**config.mk**
```make
export PLATFORM = ihp-sg13g2
export DESIGN_NAME = dot_product
export DESIGN_NICKNAME = d
export VERILOG_FILES = /design/src/rtl/dot_product.sv
export SDC_FILE = /design/constraint.sdc
export NUM_CORES = 2
export LEC_CHECK = 0
export ABC_CLOCK_PERIOD_IN_PS = 7300
export BUFFER_PORTS_ARGS = -buffer_cell sg13g2_buf_2
export CAP_MARGIN = 40
export CORE_AREA = 18 18 516 519
export DETAILED_ROUTE_END_ITERATION = 8
export DIE_AREA = 0 0 534 537
export PLACE_DENSITY = 0.49
export SYNTH_ARGS = -nofsm -noshare
export SYNTH_HDL_FRONTEND = slang
export SYNTH_SLANG_ARGS = --single-unit
```
**constraint.sdc**
```tcl
create_clock -name clk -period 7.3 [get_ports clk]
set_clock_uncertainty 0.2 [all_clocks]
set_input_delay 0 -clock clk [delete_from_list [all_inputs] [get_ports clk]]
set_output_delay 0 -clock clk [all_outputs]
set_load 0.005 [all_outputs]
```
**src/rtl/dot_product.sv**
```systemverilog
// Trainable N-element dot product: streams x[i] in, returns sum(x*w) in Q8.8,
// then optionally takes an error and streams back err*w[i] while updating weights.
// Optional build macro: DOT_PRODUCT_SAT_EN (saturating results instead of wrapping).
module dot_product #(
  parameter int N    = 4,
  parameter int RATE = 4
) (
  input  logic        clk,
  input  logic        rst,
  input  logic        en,
  input  logic [7:0]  arg_data,
  input  logic        arg_valid,
  output logic        arg_ready,
  output logic [15:0] res_data,
  output logic        res_valid,
  input  logic        res_ready,
  input  logic [15:0] err_data,
  input  logic        err_valid,
  output logic        err_ready,
  output logic [15:0] fbk_data,
  output logic        fbk_valid,
  input  logic        fbk_ready
);

  localparam int IW = (N > 1) ? $clog2(N) : 1;

  typedef enum logic [1:0] {ARG, RES, ERR, FBK} state_t;

  state_t             state_q;
  logic [IW-1:0]      idx_q;
  logic signed [31:0] acc_q;
  logic signed [15:0] err_q;
  logic [7:0]         x_q [N];
  logic signed [15:0] w_q [N];
  logic               arg_ready_q;
  logic               res_valid_q;
  logic               err_ready_q;
  logic               fbk_valid_q;
  logic [15:0]        res_data_q;
  logic [15:0]        fbk_data_q;

  // Either clamps to the Q8.8 range or keeps the low 16 bits, depending on build.
  function automatic logic [15:0] sat16(input logic signed [31:0] v);
`ifdef DOT_PRODUCT_SAT_EN
    if (v > 32'sd32767)
      return 16'h7FFF;
    else if (v < -32'sd32768)
      return 16'h8000;
    else
      return v[15:0];
`else
    return v[15:0];
`endif
  endfunction

  function automatic logic [15:0] fbkCalc(input logic signed [15:0] e,
                                          input logic signed [15:0] w);
    logic signed [31:0] eExt;
    logic signed [31:0] wExt;
    logic signed [31:0] prod;
    eExt = {{16{e[15]}}, e};
    wExt = {{16{w[15]}}, w};
    prod = eExt * wExt;
    return sat16(prod >>> 8);
  endfunction

  logic                lastIdx;
  logic [IW-1:0]       nextIdx;
  logic signed [24:0]  argExt;
  logic signed [24:0]  wArgExt;
  logic signed [24:0]  argProd;
  logic signed [31:0]  acc_d;
  logic signed [31:0]  accShift;
  logic signed [31:0]  errExt;
  logic signed [31:0]  xExt;
  logic signed [31:0]  errX;
  logic signed [31:0]  wCurExt;
  logic signed [31:0]  wSum;
  logic [15:0]         w_d;

  // Forward MAC for the incoming element and weight update for the element being fed back.
  always_comb begin
    lastIdx  = (idx_q == IW'(N - 1));
    nextIdx  = lastIdx ? '0 : idx_q + IW'(1);
    argExt   = {17'b0, arg_data};
    wArgExt  = {{9{w_q[idx_q][15]}}, w_q[idx_q]};
    argProd  = argExt * wArgExt;
    acc_d    = acc_q + {{7{argProd[24]}}, argProd};
    accShift = acc_d >>> 8;
    errExt   = {{16{err_q[15]}}, err_q};
    xExt     = {24'b0, x_q[idx_q]};
    errX     = (errExt * xExt) >>> (8 + RATE);
    wCurExt  = {{16{w_q[idx_q][15]}}, w_q[idx_q]};
    wSum     = wCurExt + errX;
    w_d      = sat16(wSum);
  end

  // Control and datapath state; every handshake output is a register so exactly one is high.
  always_ff @(posedge clk or negedge rst) begin
    if (!rst) begin
      state_q     <= ARG;
      idx_q       <= '0;
      acc_q       <= '0;
      err_q       <= '0;
      arg_ready_q <= 1'b0;
      res_valid_q <= 1'b0;
      err_ready_q <= 1'b0;
      fbk_valid_q <= 1'b0;
      res_data_q  <= '0;
      fbk_data_q  <= '0;
      for (int i = 0; i < N; i++) begin
        x_q[i] <= '0;
        w_q[i] <= 16'sh0100;
      end
    end else begin
      case (state_q)
        ARG: begin
          arg_ready_q <= 1'b1;
          if (arg_ready_q && arg_valid) begin
            x_q[idx_q] <= arg_data;
            acc_q      <= acc_d;
            if (lastIdx) begin
              state_q     <= RES;
              arg_ready_q <= 1'b0;
              res_valid_q <= 1'b1;
              res_data_q  <= sat16(accShift);
            end else begin
              idx_q <= nextIdx;
            end
          end
        end
        RES: begin
          if (res_valid_q && res_ready) begin
            acc_q       <= '0;
            idx_q       <= '0;
            res_valid_q <= 1'b0;
            if (en) begin
              state_q     <= ERR;
              err_ready_q <= 1'b1;
            end else begin
              state_q     <= ARG;
              arg_ready_q <= 1'b1;
            end
          end
        end
        ERR: begin
          if (err_ready_q && err_valid) begin
            err_q       <= err_data;
            idx_q       <= '0;
            state_q     <= FBK;
            err_ready_q <= 1'b0;
            fbk_valid_q <= 1'b1;
            fbk_data_q  <= fbkCalc(err_data, w_q[0]);
          end
        end
        FBK: begin
          if (fbk_valid_q && fbk_ready) begin
            w_q[idx_q] <= w_d;
            if (lastIdx) begin
              idx_q       <= '0;
              state_q     <= ARG;
              fbk_valid_q <= 1'b0;
              arg_ready_q <= 1'b1;
            end else begin
              idx_q      <= nextIdx;
              fbk_data_q <= fbkCalc(err_q, w_q[nextIdx]);
            end
          end
        end
        default: state_q <= ARG;
      endcase
    end
  end

  assign arg_ready = arg_ready_q;
  assign res_valid = res_valid_q;
  assign err_ready = err_ready_q;
  assign fbk_valid = fbk_valid_q;
  assign res_data  = res_data_q;
  assign fbk_data  = fbk_data_q;

endmodule
```
Word level (Yosys, flattened, before mapping):

Cells that the tools add are included.

* flip-flop bits (word level): 184
* latch bits: 0
* memory bits (writable): 0
* bits in read-only memories: 0
* output and inout bits: 36
* memories kept: 0

* add/sub/neg operators: 3
* multiply operators: 4
* div/mod/pow operators: 0
* $lt $le $gt $ge: 3
* equality and inequality tests: 14
* shift operators: 0
* mux-type cells: 56
* bitwise logic cells: 2
* reductions and logical operators: 22

Operator list (number)
* $mux 16: 8
* $bmux 16 s2: 2
* $bwmux 64: 1
* $mux 32: 2
* $pmux 32 s2: 1
* $mul 16x16->24: 2
* $add 32x32->32: 1
* $bwmux 32: 1
* $demux 16 s2: 1
* $pmux 16 s2: 1
* $mux 2: 14
* $mul 16x9->25: 1
* $mul 9x16->25: 1
* $mux 8: 3
* $ne 2x2->1 const B: 10
* $add 16x13->16: 1
* $bmux 8 s2: 1
* $demux 8 s2: 1
* $pmux 2 s4: 2
* $reduce_and 4->1: 4
* $mux 1: 14
* $reduce_and 5->1: 2
* $eq 2x2->1 const B: 3
* $ge 3x3->1 const B: 2
* other kinds (13): 25

Longest topological paths before layout:

* depth in word-level cells: 10
* mapped depth: 40

Worst setup path before layout:

OpenSTA, ideal clock, no wires.

* path type: register -> register
* start point: reg idx_q[0]
* end point: reg res_data_q[15], in the netlist res_data[15]
* data arrival time: 4.222 ns
* slack: 2.750 ns
* cell stages (with the launch flop): 36
* clock period less this slack: 4.550 ns
* cells stage by stage: dfrbpq_1 -> buf_8 -> buf_16 -> mux4_1 -> buf_8 -> nand2_1 -> xor2_1 -> xor2_1 -> xor2_1 -> a22oi_1 -> buf_2 -> and2_1 -> a221oi_1 -> o21ai_1 -> nand3b_1 -> buf_4 -> nand2_1 -> xnor2_1 -> a22oi_1 -> a22oi_1 -> or3_1 -> buf_2 -> a221oi_1 -> and2_1 -> buf_2 -> o21ai_1 -> or4_1 -> o21ai_1 -> a21o_1 -> nand3_1 -> buf_4 -> o21ai_1 -> nand4_1 -> xor2_1 -> xor2_1 -> o21ai_1

* longest elaborated chain between the ends: 6
* elaborated cells between the ends (all ways): 8
* those cells by class: add/sub (1); mul (1); eq/ne (1); mux (3); bitwise (1); reduce/logical (1)

Ends and longest elaborated chain
* start: declaration: RTL line 30 `logic [IW-1:0] idx_q;`
* start signal: assignment: RTL line 128 `idx_q <= nextIdx;`
* start signal: assignment: RTL line 165 `idx_q <= nextIdx;`
* $not 2->3 (not written as such): RTL line 86 `wArgExt = {{9{w_q[idx_q][15]}}, w_q[idx_q]};`
* $bmux 16 s2: RTL line 86
* $mux 16 (not written as such) (2 in a row): RTL line 86
* $mul 9x16->25: RTL line 87 `argProd = argExt * wArgExt;`
* $add 32x32->32: RTL line 88 `acc_d = acc_q + {{7{argProd[24]}}, argProd};`
* end signal: assignment: RTL line 126 `res_data_q <= sat16(accShift);`
* end: declaration: RTL line 39 `logic [15:0] res_data_q;`

Parallel ways exist; a longest one is shown, timed or not. The select of a mux whose other input is x is not followed.
A chain may end at the register's enable or synchronous reset.

Final worst setup path:

* start point: reg idx_q[1]
* end point: reg w_q[60] (netlist name)

* longest elaborated chain between the ends: 7
* elaborated cells between the ends (all ways): 15
* those cells by class: add/sub (1); mul (1); order compare (2); mux (9); bitwise (1); reduce/logical (1)

Ends and longest elaborated chain
* $not 2->3 (not written as such) (*): RTL line 91, 93, 158
* $bmux 8 s2: RTL line 91 `xExt = {24'b0, x_q[idx_q]};`
* $mux 8 (not written as such) (2 in a row): RTL line 91
* $mul 16x9->25: RTL line 92 `errX = (errExt * xExt) >>> (8 + RATE);`
* $add 16x13->16: RTL line 94 `wSum = wCurExt + errX;`
* $bwmux 64 (*): RTL line 158 `w_q[idx_q] <= w_d;`
* end signal: indexed assignment: RTL line 158
* end: declaration: RTL line 34 `logic signed [15:0] w_q [N];`

Mark *: on every way between the ends. The rest lies on a longest branch, timed or not. The select of a mux whose other input is x is not followed.

==> flow_metrics.tcl <==
set metrics [dict create \
    synth_ff_type "dfrbpq_1" \
    grt_max_degree 17 \
    fin_area_mm2 0.07425 \
    rows 132 \
    antenna_left 0 \
    syn_inst 6566 \
    violations "max-fanout violations" \
    rr_worst_depth 29 \
    insertedDiodeCount 0 \
    cts.clk_slew.worst_paths_ns 0.02 \
    avgViaCountPerCell 6.386 \
    tap-cell-count 0 \
    clock_path_buffers 3 \
    critical_path.slowest_cell "a221oi_1" \
    crit_cells 29 \
    synth_commonest_cells "nand2_1 (1,172), xnor2_1 (932), o21ai_1 (739)" \
    yosysTopAreaCellShare_pct 18.32 \
    worstPathRequired_ns 7.28 \
    postSynthAreaPerCell_um2 11.25 \
    coreArea_mm2 0.2484 \
    setup.worst_path.start "idx_q[1]$_DFFE_PN0P_" \
    dp_hpwl_um 150400 \
    hold_class "primary input to flop" \
    nNetsFinal 6487 \
    port_buffers 66 \
    min_period_ns 6.395 \
    cts_buffers 49 \
    crit_arrival_ns 6.38 \
    synth-seq-cells 176 \
    critPathLaunchType "flop" \
    crit_path_frequent_cell "o21ai_1" \
    syn-cell-area_mm2 0.07384 \
    cts_resized 0 \
    grtUsageTotal_pct 7.808 \
    whs_path_depth 6 \
    netlist_top_cells_area "xnor2_1 (18%), dfrbpq_1 (12%), nand2_1 (12%), o21ai_1 (9.1%), xor2_1 (5.6%)" \
    cts_root_buf "buf_16" \
    grt_first_pass_wirelength_um 269900 \
    setup-tns-final_ns 0 \
    start_util_pct 29.73 \
    grt_overflow 0 \
    syn_to_final_growth_pct 0.5553 \
    hold_viol_final 0 \
    clkLatencyLatePin_ns 0.33 \
    drc 0 \
    vias 41317 \
    path_delay_family "compound AO/OA/AOI/OAI gates" \
    htreeDepth 5 \
    placed_area_mm2 0.07158 \
    drt_wl_total_um 179200 \
    synthDistinctLibCells 38 \
    first_pass_iters 5 \
    die_w_um 534 \
    status "finished with violations" \
    clkSinkCount 176 \
    crit_type "flop to flop" \
    rsz0062_at_grt "false" \
    worstPathMaxFanout 8 \
    yosysMostFrequentCell "nand2_1" \
    tightest_slew_ns 0.7988 \
    drv_fanout 1 \
    antenna_found_initial 0 \
    ys_seq_area_share_pct 11.68 \
    place_congestion 0.4663 \
    die_area_mm2 0.2868 \
    syn-num-nets 6597 \
    synth_area_leader_cell "xnor2_1" \
    endpoint_kind "flop" \
    hp-start "arg_valid" \
    synth_warnings 1 \
    drt_iter0_drc 2276 \
    routedWlPerCell_um 27.70 \
    tritoncts "done" \
    utilization_pct 29.89 \
    worst-path-buf-inv 4 \
    fmax_mhz 156.4 \
    setup_viol 0 \
    drive_gt1_share_pct 2.009 \
    ioPinCount 67 \
    cpPeakStageDelay_ns 0.46 \
    die_h_um 537 \
    grt_pass1_vias 39445 \
    maxCapViolations 0 \
    min_period_over_period_pct 87.60 \
    slew_violations 0 \
    reg2reg_from "idx_q[1]$_DFFE_PN0P_" \
    slew_headroom_pct 68.14 \
]
-- area by class of cell --
| class | count | area [um2] |
|---|---|---|
| inverters | 173 | 945.3 |
| clock inverters | 16 | 87.09 |
| clock buffers | 49 | 2223 |
| repair buffers | 492 | 3894 |
| multi-input cells | 5564 | 58470 |
| flip-flops and latches | 176 | 8622 |
| fillers | 17312 | 174100 |
-- per-stage QoR --
stage          setup slack [ns]  cells  hold slack [ns]
6_report                 0.9055   6470          0.04020
5_1_grt                  0.2836   6470          0.01599
4_1_cts                  0.8701   6470          0.02287
3_5_place_dp             0.8889   6383          0.03768
3_3_place_gp             0.9771   6383          0.03660
2_1_floorplan             2.750   6566          -0.1030
-- final timing paths --
kind                                           end  slack, ns
setup / recovery               w_q[60]$_DFFE_PN0P_       0.91
hold / removal              state_q[0]$_DFFE_PN0P_       0.04
setup reg to reg               w_q[60]$_DFFE_PN0P_       0.91
hold reg to reg            res_data[0]$_DFFE_PN0P_       0.08
max in group asynchronous  fbk_data[4]$_DFFE_PN0P_       5.40
min in group asynchronous     acc_q[5]$_DFFE_PN0P_       0.07
-- worst min-delay path, stage by stage --
cell     delay, ns
buf_2         0.06
nand2_1       0.15
o21ai_1       0.09
or2_1         0.11
nand2_1       0.04
nand2_1       0.06
-- kinds of logic (layout without fill, tap and decap cells) --
kind of cell              after synthesis  count (layout)  share of synthesized area, %
and+or+nand+nor                      2674            2674                         29.82
AOI/OAI and AO/OA                    1495            1495                         19.96
xor gates and xnor gates             1216            1216                         23.91
buffers and inverters                 826             730                         9.127
muxes                                 179             179                         5.507
DFF                                   176             176                         11.68
-- state kept, by name, summed over array words and instances, names as in the netlist --
signal and cells:
acc_q 24, arg_ready 1, err_q 16, err_ready 1, fbk_data 16, fbk_valid 1
idx_q 2, res_data 16, res_valid 1, state_q 2, w_q 64, x_q 32
-- layer usage --
layer / wire, um / track usage (%) / up-vias
Metal4: 6143 / 0.2117 / 8
Metal3: 79340 / 12.72 / 874
Metal1: - / - / 21600
Metal5: 272 / 0.03852 / -
Metal2: 93480 / 18.85 / 18835
-- layout by cell type (no fill, tap or decap), types with 4 or more instances in the layout --
master         Yosys  final
xnor2_1          932    932
buf_1            466    402
nor2b_1          120    120
nor4_1            22     22
and4_1            20     20
and3_1            28     28
dfrbpq_1         176    176
xor2_1           284    284
buf_16             5     49
nand2_1         1172   1172
or2_1            136    136
o21ai_1          739    739
nand2b_1         154    154
a221oi_1          63     63
a21o_1           150    150
dlygate4sd3_1      0     22
mux2_1           138    138
nand2_2            4      4
nand4_1           65     65
a22oi_1          157    157
nand3b_1          24     24
nand3_1          147    147
inv_1            171    187
mux4_1            41     41
and2_1           202    202
or4_1             10     10
nor2_1           449    449
a21oi_1          384    384
buf_2            114     68
nor3_1            77     77
or3_1             39     39
-- timing repair --
action                                 4_1_cts  5_1_grt
setup buffers                                0        0
endpoints found under the hold margin       45        0
hold buffers                                22        0
Power is left out: the tool's default activity adds up to more than one toggle a clock period on the data nets, which glitch-free logic cannot reach.
